==> src/rtl/uart_pkg.sv <==
// Shared types and parameter-legality helpers for the UART receive path.
// Latency: none (types and functions only).
// Backpressure: none. Macros: UART_RX_PARITY_EN (parity state and flag), UART_RX_DATA_BITS (entry data width, default 8).
`ifndef UART_RX_DATA_BITS
`define UART_RX_DATA_BITS 8
`endif

package uart_pkg;

  // Width of the data field carried in each queue entry.
  localparam int UART_RX_DW = `UART_RX_DATA_BITS;

  typedef enum logic [2:0] {
    ST_IDLE      = 3'd0,
    ST_START     = 3'd1,
    ST_DATA      = 3'd2,
`ifdef UART_RX_PARITY_EN
    ST_PARITY    = 3'd3,
`endif
    ST_STOP      = 3'd4,
    ST_WAIT_HIGH = 3'd5
  } uart_rx_state_t;

  typedef struct packed {
    logic [UART_RX_DW-1:0] data;
    logic                  frame_err;
`ifdef UART_RX_PARITY_EN
    logic                  parity_err;
`endif
  } uart_rx_entry_t;

  function automatic bit uart_is_pow2(input int v);
    return (v > 0) && ((v & (v - 1)) == 0);
  endfunction

  // The data width must also match the entry width fixed by UART_RX_DATA_BITS.
  function automatic bit uart_rx_params_ok(input int cpb, input int db, input int sb,
                                           input int po, input int depth, input int entry_dw);
    return (cpb >= 4) && (db >= 5) && (db <= 9) && (db == entry_dw) &&
           ((sb == 1) || (sb == 2)) && ((po == 0) || (po == 1)) &&
           (depth >= 2) && uart_is_pow2(depth);
  endfunction

endpackage

==> src/rtl/uart_rx_queue.sv <==
// Generic show-ahead FIFO; head entry is visible combinationally whenever non-empty.
// Latency: a push is visible on the edge after it is written; a pop exposes the next entry on the next edge.
// Backpressure: a push while full is accepted only with a simultaneous pop; otherwise it is ignored.
module uart_rx_queue #(
  parameter int WIDTH = 8,
  parameter int DEPTH = 4
) (
  input  logic             i_clk,
  input  logic             i_rst_n,
  input  logic             i_push,
  input  logic [WIDTH-1:0] i_push_dat,
  input  logic             i_pop,
  output logic [WIDTH-1:0] o_dat,
  output logic             o_vld,
  output logic             o_full
);

  localparam int AW = $clog2(DEPTH);

  // Pointers carry one extra wrap bit so full and empty are distinguishable.
  logic [AW:0]      r_wr_ptr;
  logic [AW:0]      r_rd_ptr;
  logic [WIDTH-1:0] r_mem [DEPTH];
  logic             w_empty;
  logic             w_full;
  logic             w_wr_en;
  logic             w_rd_en;

  assign w_empty = (r_wr_ptr == r_rd_ptr);
  assign w_full  = (r_wr_ptr[AW] != r_rd_ptr[AW]) && (r_wr_ptr[AW-1:0] == r_rd_ptr[AW-1:0]);
  assign w_rd_en = i_pop && !w_empty;
  assign w_wr_en = i_push && (!w_full || w_rd_en);

  assign o_vld  = !w_empty;
  assign o_full = w_full;
  assign o_dat  = w_empty ? '0 : r_mem[r_rd_ptr[AW-1:0]];

  // Advance read/write pointers on accepted pops and pushes.
  always_ff @(posedge i_clk or negedge i_rst_n) begin
    if (!i_rst_n) begin
      r_wr_ptr <= '0;
      r_rd_ptr <= '0;
    end else begin
      if (w_wr_en) r_wr_ptr <= r_wr_ptr + (AW+1)'(1);
      if (w_rd_en) r_rd_ptr <= r_rd_ptr + (AW+1)'(1);
    end
  end

  // Storage; cleared on reset so the head reads as zero afterwards.
  always_ff @(posedge i_clk or negedge i_rst_n) begin
    if (!i_rst_n) begin
      for (int i = 0; i < DEPTH; i++) r_mem[i] <= '0;
    end else if (w_wr_en) begin
      r_mem[r_wr_ptr[AW-1:0]] <= i_push_dat;
    end
  end

endmodule

==> src/rtl/uart_rx_fifo_top.sv <==
// UART receiver (oversampled, LSB first, 1-2 stop bits) feeding a show-ahead queue of words with error flags.
// Latency: word visible one edge after the final stop-bit sample; ser_in reaches the FSM through 2 sync flops.
// Backpressure: consumer pops with rx_valid && rx_ready; a word arriving at a full queue is dropped and sets overrun.
// Macro UART_RX_PARITY_EN adds a checked parity bit after the data.
module uart_rx_fifo_top
  import uart_pkg::*;
#(
  parameter int CLKS_PER_BIT = 416,
  parameter int DATA_BITS    = 8,
  parameter int STOP_BITS    = 1,
  parameter int PARITY_ODD   = 0,
  parameter int FIFO_DEPTH   = 4
) (
  input  logic                 masterclk,
  input  logic                 reset_n,
  input  logic                 ser_in,
  output logic [DATA_BITS-1:0] rx_data,
  output logic                 rx_frame_err,
  output logic                 rx_parity_err,
  output logic                 rx_valid,
  input  logic                 rx_ready,
  output logic                 overrun,
  input  logic                 overrun_clr
);

  if (!uart_rx_params_ok(CLKS_PER_BIT, DATA_BITS, STOP_BITS, PARITY_ODD, FIFO_DEPTH, UART_RX_DW))
  begin : g_bad_params
    $error("uart_rx_fifo_top: illegal parameter set");
  end

  localparam int               CNT_W     = $clog2(CLKS_PER_BIT);
  localparam logic [CNT_W-1:0] CNT_HALF  = CNT_W'(CLKS_PER_BIT/2 - 1);
  localparam logic [CNT_W-1:0] CNT_FULL  = CNT_W'(CLKS_PER_BIT - 1);
  localparam logic [3:0]       BIT_LAST  = 4'(DATA_BITS - 1);
  localparam logic             STOP_LAST = 1'(STOP_BITS - 1);
  localparam int               ENTRY_W   = $bits(uart_rx_entry_t);

  logic                 r_sync1;
  logic                 r_rxs;
  uart_rx_state_t       r_state,   w_state_nxt;
  logic [CNT_W-1:0]     r_cnt,     w_cnt_nxt;
  logic [3:0]           r_bitcnt,  w_bitcnt_nxt;
  logic                 r_stopcnt, w_stopcnt_nxt;
  logic [DATA_BITS-1:0] r_shift,   w_shift_nxt;
  logic                 r_ferr,    w_ferr_nxt;
`ifdef UART_RX_PARITY_EN
  logic                 r_perr,    w_perr_nxt;
`endif
  logic                 r_overrun;
  logic                 w_tick;
  logic                 w_push;
  logic                 w_pop;
  logic                 w_q_full;
  uart_rx_entry_t       w_entry;
  uart_rx_entry_t       w_head;

  // Two-flop synchroniser; idles high so reset never looks like a start bit.
  always_ff @(posedge masterclk or negedge reset_n) begin
    if (!reset_n) begin
      r_sync1 <= 1'b1;
      r_rxs   <= 1'b1;
    end else begin
      r_sync1 <= ser_in;
      r_rxs   <= r_sync1;
    end
  end

  assign w_tick = (r_cnt == '0);

  // Deserialiser state and datapath registers.
  always_ff @(posedge masterclk or negedge reset_n) begin
    if (!reset_n) begin
      r_state   <= ST_IDLE;
      r_cnt     <= '0;
      r_bitcnt  <= '0;
      r_stopcnt <= 1'b0;
      r_shift   <= '0;
      r_ferr    <= 1'b0;
`ifdef UART_RX_PARITY_EN
      r_perr    <= 1'b0;
`endif
    end else begin
      r_state   <= w_state_nxt;
      r_cnt     <= w_cnt_nxt;
      r_bitcnt  <= w_bitcnt_nxt;
      r_stopcnt <= w_stopcnt_nxt;
      r_shift   <= w_shift_nxt;
      r_ferr    <= w_ferr_nxt;
`ifdef UART_RX_PARITY_EN
      r_perr    <= w_perr_nxt;
`endif
    end
  end

  // Next-state logic: every sample is taken when the baud counter expires.
  always_comb begin
    w_state_nxt   = r_state;
    w_cnt_nxt     = w_tick ? r_cnt : r_cnt - CNT_W'(1);
    w_bitcnt_nxt  = r_bitcnt;
    w_stopcnt_nxt = r_stopcnt;
    w_shift_nxt   = r_shift;
    w_ferr_nxt    = r_ferr;
`ifdef UART_RX_PARITY_EN
    w_perr_nxt    = r_perr;
`endif
    w_push        = 1'b0;
    case (r_state)
      ST_IDLE: begin
        w_cnt_nxt = r_cnt;
        if (!r_rxs) begin
          w_cnt_nxt     = CNT_HALF;
          w_bitcnt_nxt  = '0;
          w_stopcnt_nxt = 1'b0;
          w_ferr_nxt    = 1'b0;
`ifdef UART_RX_PARITY_EN
          w_perr_nxt    = 1'b0;
`endif
          w_state_nxt   = ST_START;
        end
      end
      ST_START: if (w_tick) begin
        if (r_rxs) begin
          w_state_nxt = ST_IDLE;
        end else begin
          w_cnt_nxt   = CNT_FULL;
          w_state_nxt = ST_DATA;
        end
      end
      ST_DATA: if (w_tick) begin
        w_shift_nxt = {r_rxs, r_shift[DATA_BITS-1:1]};
        w_cnt_nxt   = CNT_FULL;
        if (r_bitcnt == BIT_LAST) begin
`ifdef UART_RX_PARITY_EN
          w_state_nxt = ST_PARITY;
`else
          w_state_nxt = ST_STOP;
`endif
        end else begin
          w_bitcnt_nxt = r_bitcnt + 4'd1;
        end
      end
`ifdef UART_RX_PARITY_EN
      ST_PARITY: if (w_tick) begin
        w_perr_nxt  = ((^r_shift) ^ r_rxs) != (PARITY_ODD != 0);
        w_cnt_nxt   = CNT_FULL;
        w_state_nxt = ST_STOP;
      end
`endif
      ST_STOP: if (w_tick) begin
        if (!r_rxs) w_ferr_nxt = 1'b1;
        if (r_stopcnt == STOP_LAST) begin
          w_push      = 1'b1;
          w_state_nxt = r_rxs ? ST_IDLE : ST_WAIT_HIGH;
        end else begin
          w_stopcnt_nxt = r_stopcnt + 1'b1;
          w_cnt_nxt     = CNT_FULL;
        end
      end
      ST_WAIT_HIGH: if (r_rxs) w_state_nxt = ST_IDLE;
      default: w_state_nxt = ST_IDLE;
    endcase
  end

  // Entry written on the final stop sample; that sample's own result is folded in directly.
  always_comb begin
    w_entry           = '0;
    w_entry.data      = UART_RX_DW'(r_shift);
    w_entry.frame_err = r_ferr | ~r_rxs;
`ifdef UART_RX_PARITY_EN
    w_entry.parity_err = r_perr;
`endif
  end

  assign w_pop = rx_valid && rx_ready;

  uart_rx_queue #(
    .WIDTH (ENTRY_W),
    .DEPTH (FIFO_DEPTH)
  ) u_queue (
    .i_clk      (masterclk),
    .i_rst_n    (reset_n),
    .i_push     (w_push),
    .i_push_dat (w_entry),
    .i_pop      (w_pop),
    .o_dat      (w_head),
    .o_vld      (rx_valid),
    .o_full     (w_q_full)
  );

  // Sticky overrun: a dropped word sets it, and a set beats a clear in the same cycle.
  always_ff @(posedge masterclk or negedge reset_n) begin
    if (!reset_n)                         r_overrun <= 1'b0;
    else if (w_push && w_q_full && !w_pop) r_overrun <= 1'b1;
    else if (overrun_clr)                 r_overrun <= 1'b0;
  end

  assign overrun      = r_overrun;
  assign rx_data      = DATA_BITS'(w_head.data);
  assign rx_frame_err = w_head.frame_err;
`ifdef UART_RX_PARITY_EN
  assign rx_parity_err = w_head.parity_err;
`else
  assign rx_parity_err = 1'b0;
`endif

endmodule

==> config.mk <==
export PLATFORM = ihp-sg13g2
export DESIGN_NAME = uart_rx_fifo_top
export DESIGN_NICKNAME = d
export VERILOG_FILES = /design/src/rtl/uart_pkg.sv /design/src/rtl/uart_rx_queue.sv /design/src/rtl/uart_rx_fifo_top.sv
export SDC_FILE = /design/constraint.sdc
export NUM_CORES = 1
export LEC_CHECK = 0
export ABC_AREA = 1
export BUFFER_PORTS_ARGS = -buffer_cell sg13g2_buf_2
export CORE_MARGIN = 35
export CORE_UTILIZATION = 62
export CTS_CLUSTER_DIAMETER = 60
export DETAILED_ROUTE_END_ITERATION = 6
export PLACE_DENSITY = 0.95
export SLEW_MARGIN = 20
export SYNTH_ARGS = -nofsm -noshare
export SYNTH_HDL_FRONTEND = slang
export SYNTH_SLANG_ARGS = --single-unit
==> constraint.sdc <==
create_clock -name masterclk -period 4.7 [get_ports masterclk]
set_clock_uncertainty 0.05 [all_clocks]
set_input_delay 0.47 -clock masterclk [delete_from_list [all_inputs] [get_ports masterclk]]
set_output_delay 0.47 -clock masterclk [all_outputs]
set_load 0.02 [all_outputs]
==> ihp-sg13g2_excerpts/config.mk <==
# Excerpt of ihp-sg13g2/config.mk
# The design's config.mk overrides what is set with ?=.
export DONT_USE_CELLS += \
sg13g2_lgcp_1 \
sg13g2_sighold \
sg13g2_slgcp_1 \
sg13g2_dfrbp_2
export IO_PLACER_V ?= Metal2
export IO_PLACER_H ?= Metal3
export CORE_MARGIN ?= 17.5
export PLACE_DENSITY ?= 0.65
export MIN_ROUTING_LAYER    ?= Metal2
export MAX_ROUTING_LAYER    ?= Metal5
==> ihp-sg13g2_excerpts/tech.lef <==
# Excerpt of ihp-sg13g2/lef/sg13g2_tech.lef
LAYER Metal2
  TYPE ROUTING ;
  DIRECTION VERTICAL ;
  PITCH 0.48 ;
  WIDTH 0.20 ;
END Metal2
LAYER Metal3
  TYPE ROUTING ;
  DIRECTION HORIZONTAL ;
  PITCH 0.42 ;
  WIDTH 0.20 ;
END Metal3
LAYER Metal4
  TYPE ROUTING ;
  DIRECTION VERTICAL ;
  PITCH 0.48 ;
  WIDTH 0.20 ;
END Metal4
LAYER Metal5
  TYPE ROUTING ;
  DIRECTION HORIZONTAL ;
  PITCH 0.42 ;
  WIDTH 0.20 ;
END Metal5
# Excerpt of ihp-sg13g2/lef/sg13g2_stdcell.lef
SITE CoreSite
  CLASS CORE ;
  SIZE 0.48 BY 3.78 ;
END CoreSite
==> ihp-sg13g2_excerpts/setRC.tcl <==
# Excerpt of ihp-sg13g2/setRC.tcl
# Resistance in kohm and capacitance in pF, per um of wire. Final timing uses extracted values instead.
set_layer_rc -layer Metal2 -resistance 2.53519E-03 -capacitance 1.69121E-04
set_layer_rc -layer Metal3 -resistance 1.54329E-03 -capacitance 1.82832E-04
set_layer_rc -layer Metal4 -resistance 6.31424E-04 -capacitance 1.66454E-04
set_layer_rc -layer Metal5 -resistance 6.84051E-04 -capacitance 8.57431E-05
set_wire_rc -signal -resistance 2.07259E-03 -capacitance 1.73072E-04
set_wire_rc -clock -resistance 2.48603E-03 -capacitance 1.44812E-04
==> ihp-sg13g2_excerpts/cells.lib <==
/* An excerpt, not the whole library; the values are those that the flow read. Cells: for some kinds
   of gate, the type with the most total area after synthesis of run 1. Some cells of the worst
   setup path after layout of run 1 are included. Delay tables are given for some arcs of that path.
   The other tables are samples, cut to their first index points. Other cells, attributes and tables
   are omitted. */
/* ihp-sg13g2/lib/sg13g2_stdcell_typ_1p20V_25C.lib */
library (sg13g2_stdcell_typ_1p20V_25C) {
  delay_model : table_lookup;
  capacitive_load_unit (1,pf);
  leakage_power_unit : "1pW";
  time_unit : "1ns";
  voltage_unit : "1V";
  nom_temperature : 25;
  nom_voltage : 1.2;
  operating_conditions (sg13g2_stdcell_typ_1p20V_25C) {
    process : 1;
    temperature : 25;
    voltage : 1.2;
  }
  power_lut_template (POWER_7x7ds1) {
    variable_1 : input_transition_time;
    variable_2 : total_output_net_capacitance;
  }
  lu_table_template (TIMING_DELAY_7x7ds1) {
    variable_1 : input_net_transition;
    variable_2 : total_output_net_capacitance;
  }
  power_lut_template (passive_POWER_7x1ds1) {
    variable_1 : input_transition_time;
  }
  cell (sg13g2_buf_1) {
    area : 7.2576;
    pin (X) {
      direction : "output";
      function : "A";
      max_capacitance : 0.3;
      timing () {
        related_pin : "A";
        timing_sense : positive_unate;
        timing_type : combinational;
        cell_rise (TIMING_DELAY_7x7ds1) {
          index_1 ("0.0186, 0.0966, 0.174, 0.3294, 0.6408, 1.263, 2.5074");
          index_2 ("0.001, 0.0234, 0.039, 0.0648, 0.108, 0.18, 0.3");
          values ( \
            "0.0497009, 0.115315, 0.158891, 0.230819, 0.350969, 0.551218, 0.884669", \
            "0.0829743, 0.149228, 0.192875, 0.26469, 0.385024, 0.585176, 0.91895", \
            "0.103788, 0.170779, 0.214343, 0.286279, 0.406452, 0.606907, 0.940268", \
            "0.132908, 0.202704, 0.246186, 0.317797, 0.437829, 0.63809, 0.971759", \
            "0.172056, 0.249008, 0.292117, 0.363637, 0.483223, 0.683356, 1.01661", \
            "0.224761, 0.315172, 0.358203, 0.429152, 0.5489, 0.747993, 1.08054", \
            "0.295565, 0.406667, 0.45348, 0.525325, 0.64542, 0.845755, 1.1786" \
          );
        }
      }
    }
    pin (A) {
      direction : "input";
      capacitance : 0.00226339;
    }
  }
  cell (sg13g2_dfrbpq_1) {
    area : 48.9888;
    cell_leakage_power : 510.516;
    pin (Q) {
      direction : "output";
      function : "IQ";
      max_capacitance : 0.3;
      timing () {
        related_pin : "CLK";
        timing_sense : non_unate;
        timing_type : rising_edge;
        cell_fall (TIMING_DELAY_7x7ds1) {
          index_1 ("0.0186, 0.0966, 0.174, 0.3294, 0.6408, 1.263, 2.5074");
          index_2 ("0.001, 0.0234, 0.039, 0.0648, 0.108, 0.18, 0.3");
          values ( \
            "0.154285, 0.209118, 0.243731, 0.300859, 0.396453, 0.555453, 0.820278", \
            "0.191894, 0.246853, 0.281603, 0.338701, 0.434144, 0.593605, 0.857955", \
            "0.217177, 0.272107, 0.306819, 0.363899, 0.459339, 0.618299, 0.883161", \
            "0.253708, 0.308658, 0.343414, 0.400468, 0.495945, 0.654813, 0.919667", \
            "0.304544, 0.359502, 0.394272, 0.451322, 0.546755, 0.705678, 0.97054", \
            "0.373717, 0.428682, 0.463415, 0.520528, 0.615938, 0.774976, 1.03977", \
            "0.460282, 0.51517, 0.549932, 0.607023, 0.702482, 0.861511, 1.12629" \
          );
        }
      }
    }
    pin (CLK) {
      direction : "input";
      capacitance : 0.00276968;
      internal_power () {
        rise_power (passive_POWER_7x1ds1) {
          index_1 ("0.0186, 0.0966, 0.174");
          values ( \
            "0.0110468, 0.0106605, 0.0106869" \
          );
        }
      }
    }
    pin (D) {
      direction : "input";
      capacitance : 0.00141962;
    }
    pin (RESET_B) {
      direction : "input";
      capacitance : 0.00508666;
    }
    ff (IQ,IQN) {
      clear : "RESET_B'";
      clocked_on : "CLK";
      next_state : "D";
    }
  }
  cell (sg13g2_nand2_1) {
    area : 7.2576;
    cell_leakage_power : 81.2456;
    pin (Y) {
      direction : "output";
      function : "!(A*B)";
      max_capacitance : 0.3;
      internal_power () {
        related_pin : "B";
        rise_power (POWER_7x7ds1) {
          index_1 ("0.0186, 0.0966, 0.174");
          index_2 ("0.001, 0.0234, 0.039");
          values ( \
            "0.00191815, 0.00206323, 0.00203896", \
            "0.00176814, 0.00192937, 0.00193448", \
            "0.00188254, 0.00186873, 0.00190522" \
          );
        }
      }
    }
    pin (A) {
      direction : "input";
      capacitance : 0.00288593;
    }
    pin (B) {
      direction : "input";
      capacitance : 0.00297812;
    }
  }
  cell (sg13g2_nand3_1) {
    area : 9.072;
    pin (Y) {
      direction : "output";
      function : "!(A*B*C)";
      max_capacitance : 0.3;
      timing () {
        related_pin : "A";
        timing_sense : negative_unate;
        timing_type : combinational;
        cell_fall (TIMING_DELAY_7x7ds1) {
          index_1 ("0.0186, 0.0966, 0.174, 0.3294, 0.6408, 1.263, 2.5074");
          index_2 ("0.001, 0.0234, 0.039, 0.0648, 0.108, 0.18, 0.3");
          values ( \
            "0.0439296, 0.180243, 0.273306, 0.426913, 0.684112, 1.11264, 1.82685", \
            "0.0694206, 0.217081, 0.310674, 0.464647, 0.722055, 1.15111, 1.86538", \
            "0.0856332, 0.252329, 0.347774, 0.502035, 0.759518, 1.18809, 1.90242", \
            "0.108146, 0.311207, 0.416124, 0.575859, 0.834069, 1.2623, 1.97746", \
            "0.140848, 0.401689, 0.527262, 0.708536, 0.98259, 1.41476, 2.12781", \
            "0.187646, 0.531913, 0.692326, 0.915855, 1.23504, 1.70455, 2.43509", \
            "0.254861, 0.712685, 0.926169, 1.21319, 1.61689, 2.17871, 2.99382" \
          );
        }
      }
    }
    pin (A) {
      direction : "input";
      capacitance : 0.00287977;
    }
    pin (B) {
      direction : "input";
      capacitance : 0.00300949;
    }
    pin (C) {
      direction : "input";
      capacitance : 0.00297917;
    }
  }
  cell (sg13g2_nor2_1) {
    area : 7.2576;
    cell_leakage_power : 82.9235;
    pin (Y) {
      direction : "output";
      function : "!(A+B)";
      max_capacitance : 0.3;
    }
    pin (A) {
      direction : "input";
      capacitance : 0.00304068;
    }
    pin (B) {
      direction : "input";
      capacitance : 0.00291906;
    }
  }
}
### Cells and area after synthesis of run 1, for the excerpt's cell types

Cells by type:

| library cell | number | total area (µm²) |
|---|---|---|
| dfrbpq_1 | 70 | 3429.2 |
| nand2_1 | 109 | 791.1 |
| nand3_1 | 49 | 444.5 |
| nor2_1 | 35 | 254.0 |
| buf_1 | 11 | 79.8 |
| types not in the excerpt (20) | 127 | 1295.4 |
| all cells | 401 | 6294.1 |

### Worst setup path after layout of run 1, arc by arc

Extracted parasitics: loads include the wires, and delays are computed at the effective capacitance, not at the whole load.

| start of the path | value |
|---|---|
| kind | register to register |
| launch clock arrival | 0.3290 ns |

Arcs:

| library cell | pins | edges | wire delay to the input (ns) | input transition (ns) | fanout | load (pF) | arc delay (ns) | output arrival (ns) |
|---|---|---|---|---|---|---|---|---|
| dfrbpq_1 | CLK -> Q | rise -> fall | 0.0000 | 0.0312 | 4 | 0.0216 | 0.2107 | 0.5397 |
| nor2_2 | A -> Y | fall -> rise | 0.0002 | 0.0739 | 3 | 0.0173 | 0.1083 | 0.6482 |
| nand4_1 | A -> Y | rise -> fall | 0.0002 | 0.0922 | 4 | 0.0226 | 0.2609 | 0.9092 |
| nor3_2 | C -> Y | fall -> rise | 0.0002 | 0.2734 | 7 | 0.0321 | 0.2694 | 1.1788 |
| nand3_1 | A -> Y | rise -> fall | 0.0002 | 0.2583 | 6 | 0.0275 | 0.3105 | 1.4895 |
| nor3_2 | C -> Y | fall -> rise | 0.0002 | 0.2684 | 7 | 0.0279 | 0.2447 | 1.7344 |
| buf_1 | A -> X | rise -> rise | 0.0004 | 0.2318 | 7 | 0.0253 | 0.1879 | 1.9226 |
| buf_1 | A -> X | rise -> rise | 0.0004 | 0.1105 | 5 | 0.0194 | 0.1413 | 2.0643 |
| buf_1 | A -> X | rise -> rise | 0.0002 | 0.0876 | 6 | 0.0228 | 0.1435 | 2.2081 |
| buf_1 | A -> X | rise -> rise | 0.0003 | 0.1001 | 8 | 0.0343 | 0.1805 | 2.3888 |
| nand3_1 | A -> Y | rise -> fall | 0.0005 | 0.1454 | 1 | 0.0077 | 0.1272 | 2.5165 |
| nand2_1 | B -> Y | fall -> rise | 0.0002 | 0.1020 | 1 | 0.0052 | 0.0689 | 2.5855 |

| end of the path | value |
|---|---|
| arrival | 2.5856 ns |
| required time | 4.8591 ns |
| setup slack | 2.2735 ns |

==> out/metrics.csv, run 1 <==
metric,value,unit
wire_per_inst,23.31,um
grt_pass1_vias,2823,
hp-start,r_sync1$_DFF_PN1_,
final_common_cell,nand2_1,
cts_tree,done,
path_clk_slew,0.03,ns
critPathRequiredTime,4.86,ns
hold_path_end,r_rxs$_DFF_PN1_,
grt_overflow_total,0,
htreeDepth,4,
first_pass_iters,5,
cpMostUsedCell,buf_1,
clock-root-buffer,buf_4,
setup_viol,0,
status,finished with violations,
ys_seq_area_share,54.48,%
ant_nets,0,
cellPowerDensity,238.3,nW/um^2
min_period,2.427,ns
insertion_delay,0.33,ns
min_path_cells,0,
n_antenna_cell,0,
synth_seq_cells,70,
arrival,2.59,ns
core.rowCount,25,
cts_made_buffers,17,
postCtsSetupRepairBufs,0,
slowest_stage,nand3_1,
grt_pass1_wl,17300,um
io_buffers,15,
violations,max-fanout violations,
fmax,412.1,MHz
drtIter0Drc,224,
cp_cell_sequence,nor2_2 -> nand4_1 -> nor3_2 -> nand3_1 -> nor3_2 -> buf_1 -> buf_1 -> buf_1 -> buf_1 -> nand3_1 -> nand2_1,
rsz0062_at_grt,no,
cp-start-kind,flop,
synth_nets,406,
core,9480,sq um
r2r_start,r_cnt[0]$_DFFE_PN0P_,
synthCells,401,
synth_area,6294,sq um
area_growth,10.06,%
hpwl,7994,um
cts_resized,0,
min_period_over_period,51.63,%
hp-class,reg -> reg,
start_util,66.39,%
hold_viol_final,0,
drv_fanout,1,
setup_tns,0,ns
drv_slew,0,
drive_gt1_share,8.061,%
grtUsageTotal,5.162,%
die_h,170.8,um
grt_max_degree,17,
die-area,29160,sq um
cap_violations,0,
gp_congestion,0.4811,
utilization,73.07,%
p_leak,210.4,nW
vias_per_cell,6.497,
vias,2982,
nets,456,
slowest_delay,0.31,ns
tap_cells,0,
cts_hold_buf,0,
n_fill_cell,371,
die_w,170.8,um
worst-path-max-fanout,8,
syn_avg_cell_area,15.70,sq um
drc_errors,0,
r2r_slack,2.27,ns
yosys_warnings,1,
drt_wl_total,10700,um
crit_type,reg -> reg,
ys_types,25,
tightest_slew,0.3560,ns
layout_common_cells,"109 x nand2_1, 70 x dfrbpq_1, 49 x nand3_1, 46 x inv_1, 35 x nor2_1",
clock-sinks,70,
num_io_pins,17,
clockBufferDepth,2,
worstSetupEndpointType,flop,
slew_headroom,85.80,%
reg2reg_depth,11,
antenna_found_initial,0,
irDropWorstVdd,1.727,mV
timing.rr.end,u_queue.r_mem[2]$_DFFE_PN0P_,
==> worst max path at each step <==
stage,startpoint,end,slack (ns),depth (start not counted)
finish,r_cnt[0]$_DFFE_PN0P_,u_queue.r_mem[2]$_DFFE_PN0P_,2.27,11
global route,r_cnt[0]$_DFFE_PN0P_,u_queue.r_mem[2]$_DFFE_PN0P_,2.09,11
CTS,r_cnt[0]$_DFFE_PN0P_,u_queue.r_mem[2]$_DFFE_PN0P_,2.30,11
detailed placement,r_cnt[0]$_DFFE_PN0P_,u_queue.r_mem[2]$_DFFE_PN0P_,2.36,11
global placement,r_cnt[0]$_DFFE_PN0P_,u_queue.r_mem[4]$_DFFE_PN0P_,2.54,11
floorplan,r_cnt[0]$_DFFE_PN0P_,u_queue.r_mem[27]$_DFFE_PN0P_,3.06,8
==> synth_stat cells <==
library cell	number	share of area, %
xnor2_1	10	2.3
and2_1	1	0.14
buf_1	11	1.3
xor2_1	3	0.69
a221oi_1	9	2.1
a21o_1	1	0.20
inv_1	36	3.1
dfrbpq_1	70	54
or2_1	1	0.14
nor2_1	35	4.0
nand4_1	4	0.69
o21ai_1	20	2.9
nand2b_1	2	0.29
nor3_2	2	0.52
tielo	1	0.12
a21oi_1	19	2.7
nand2_1	109	13
nor2b_1	1	0.14
nand3_1	49	7.1
a22oi_1	1	0.17
nor4_1	1	0.17
mux2_1	7	2.0
buf_8	4	1.5
nor3_1	1	0.14
nor2_2	3	0.52
==> flip-flops by register name, summed over array words and instances, names as in the netlist, 3 cells and up <==
name and cells:
u_queue.r_mem 36, r_cnt 9, r_shift 8, r_bitcnt 4, r_state 3, u_queue.r_rd_ptr 3, u_queue.r_wr_ptr 3
==> per-layer routing <==
layer   vias up  routed length [um]  GRT usage [%]
Metal1     1479                   -              -
Metal2     1330                5551          13.69
Metal3      168                4222          7.506
Metal4        5                 886         0.1373
Metal5        -                  37              0
==> where the power goes <==
group / internal, mW / switching, mW
clock: 0.263 / 0.163
sequential: 0.878 / 0.0320
combinational: 0.104 / 0.212
==> critical path: cells and delay by family (launching register included) <==
family / cells / cell delay, ns
buffers and inverters: 4 / 0.65
and+or+nand+nor: 7 / 1.39
DFF: 1 / 0.21
==> through the flow <==
step / cells / cell area, sq um / hold slack (ns) / worst slack, ns / power (mW)
after CTS: 459 / 6927 / 0.1448 / 2.302 / 1.656
after detailed placement: 432 / 6481 / 0.1356 / 2.355 / 1.228
after floorplan: 401 / 6294 / 0.1336 / 3.061 / 1.121
final: 459 / 6927 / 0.1445 / 2.273 / 1.651
after global placement: 432 / 6481 / 0.1343 / 2.541 / 1.212
after global routing: 459 / 6927 / 0.1520 / 2.095 / 1.721
==> kinds of logic after synthesis <==
kind of cell / Yosys count / synth area share, %
simple gates: 209 / 26.43
compound gates: 50 / 8.071
buf+inv: 51 / 5.881
other cells: 1 / 0.1153
xor+xnor: 13 / 2.998
flops: 70 / 54.48
mux: 7 / 2.018
==> layout make-up <==
type                       instances  area [sq um]  area share, %
tie                                1         7.258         0.1048
sequential                        70          3429          49.50
timing repair buffer              46         361.1          5.212
clock buffer                      17         391.9          5.657
multi-input combinational        279          2488          35.91
clock inverter                    10         54.43         0.7858
inverter                          36         196.0          2.829
Note: power is estimated with default switching activity, not from simulation.
==> run 2, diff against run 1 <==
--- a/config.mk
+++ b/config.mk
@@ -8,10 +8,10 @@
 export ABC_AREA = 1
 export BUFFER_PORTS_ARGS = -buffer_cell sg13g2_buf_2
 export CORE_MARGIN = 35
-export CORE_UTILIZATION = 62
+export CORE_UTILIZATION = 54
 export CTS_CLUSTER_DIAMETER = 60
 export DETAILED_ROUTE_END_ITERATION = 6
-export PLACE_DENSITY = 0.95
+export PLACE_DENSITY = 0.88
 export SLEW_MARGIN = 20
 export SYNTH_ARGS = -nofsm -noshare
 export SYNTH_HDL_FRONTEND = slang
==> constraint.sdc (replaced) <==
create_clock -name masterclk -period 2.21 [get_ports masterclk]
set_clock_uncertainty 0.05 [all_clocks]
set_input_delay 0.221 -clock masterclk [delete_from_list [all_inputs] [get_ports masterclk]]
set_output_delay 0.221 -clock masterclk [all_outputs]
set_load 0.02 [all_outputs]
==> out/metrics.csv, run 2 (same netlist as run 1, synthesis figures left out) <==
metric,value,unit
n_fill_cell,539,
ant_nets,0,
first_pass_iters,4,
core,10970,sq um
grtUsageTotal,4.698,%
violations,max-fanout violations,
core.rowCount,27,
antenna_found_initial,0,
use_metal4,0.04195,%
clockBufferDepth,2,
setup_viol,0,
grt_max_degree,17,
grt_pass1_wl,17160,um
die_w,178.0,um
htreeDepth,4,
cellPowerDensity,501.6,nW/um^2
hold_viol_final,0,
reg2reg_depth,9,
drtIter0Drc,155,
clock-sinks,70,
setup_tns,0,ns
worstSetupEndpointType,flop,
vias_per_cell,6.177,
tightest_slew,0.3019,ns
arrival,2.07,ns
grt_use_metal3,7.409,%
die_h,178.0,um
min_period_over_period,86.39,%
r2r_start,r_cnt[0]$_DFFE_PN0P_,
timing.rr.end,u_queue.r_mem[9]$_DFFE_PN0P_,
vias,2860,
nets,460,
drv_fanout,1,
tap_cells,0,
area_growth,10.90,%
fmax,523.8,MHz
drt_wl_total,10530,um
wire_per_inst,22.75,um
top_regs,"u_queue.r_mem x36, r_cnt x9, r_shift x8",
dp.cells,434,
rsz0062_at_grt,no,
n_antenna_cell,0,
drv_slew,0,
whs,0.04587,ns
largest_register_ffs,36,
die-area,31670,sq um
irDropWorstVdd,11.11,mV
postCtsSetupRepairBufs,0,
grt_overflow_total,0,
crit_type,reg -> reg,
cap_violations,0,
io_buffers,15,
insertion_delay,0.33,ns
num_io_pins,17,
worst-path-max-fanout,8,
start_util,57.36,%
hpwl,7957,um
layout_common_cells,"109 x nand2_1, 70 x dfrbpq_1, 49 x nand3_1, 46 x inv_1, 35 x nor2_1",
r2r_slack,0.30,ns
regMostFlops,u_queue.r_mem,
critPathRequiredTime,2.37,ns
startpoint,r_cnt[0]$_DFFE_PN0P_,
crit_path_end,u_queue.r_mem[9]$_DFFE_PN0P_,
min_period,1.909,ns
p_leak,289.6,nW
cts_tree,done,
fin_cells,463,
gp_congestion,0.4805,
drc_errors,0,
top_usage_layer,Metal2,
status,finished with violations,
path_clk_slew,0.03,ns
cp-start-kind,flop,
hp-class,in -> reg,
slew_headroom,87.96,%
cts_made_buffers,17,
grt_pass1_vias,2836,
final_common_cell,nand2_1,
clock-root-buffer,buf_4,
use_metal2,11.80,%
drive_gt1_share,8.639,%
-- run 2: layout make-up --
type	count	area (sq um)	share of cell area [%]
clock buffers	17	391.9	5.615
clock inverters	10	54.43	0.7798
inverters	36	196.0	2.807
multi-input cells	279	2488	35.64
flip-flops and latches	70	3429	49.13
tie cells	1	7.258	0.1040
repair buffers	50	413.7	5.927
-- run 2: what timing repair did --
item	4_1_cts	5_1_grt
hold buffers	2	0
hold endpoints to repair	2	0
gates resized for setup	0	0
-- run 2: metrics by stage --
step                power [mW]  utilization [%]  area (sq um)  worst slack, ns
CTS                      3.517            63.61          6980           0.2965
floorplan                2.383                -          6294           0.5710
global route             3.660            63.61          6980          0.09520
finish                   3.501            63.61          6980           0.3008
global placement         2.579            59.24          6501           0.5068
detailed placement       2.611            59.24          6501           0.3438
-- run 2: report_power, final --
group          internal (mW)  switching [mW]  total [mW]
registers               1.87          0.0703        1.94
clock network          0.558           0.347       0.905
logic                  0.222           0.435       0.658
total                   2.65           0.852        3.50
-- run 2: worst min path at each step --
stage | startpoint | to | cells past startpoint
3_5_place_dp | r_sync1$_DFF_PN1_ | r_rxs$_DFF_PN1_ | 0
6_report | rx_ready | u_queue.r_rd_ptr[1]$_DFFE_PN0P_ | 3
4_1_cts | rx_ready | u_queue.r_rd_ptr[1]$_DFFE_PN0P_ | 3
2_1_floorplan | r_sync1$_DFF_PN1_ | r_rxs$_DFF_PN1_ | 0
3_3_place_gp | r_sync1$_DFF_PN1_ | r_rxs$_DFF_PN1_ | 0
5_1_grt | rx_ready | u_queue.r_rd_ptr[1]$_DFFE_PN0P_ | 3
-- run 2: routing by layer --
| layer | vias to the layer above | wire, um |
|---|---|---|
| Metal5 | - | 0 |
| Metal4 | 0 | 459 |
| Metal3 | 85 | 4479 |
| Metal2 | 1290 | 5594 |
| Metal1 | 1485 | - |
-- run 2: critical path, cell delays in order (launching register included) --
cell and delay, ns:
dfrbpq_1 0.21, nor2_2 0.10, nand4_1 0.23, nor3_2 0.15, nand3_1 0.27, nor3_2 0.26
buf_2 0.19, buf_1 0.17, nand3_1 0.11, nand2_1 0.06
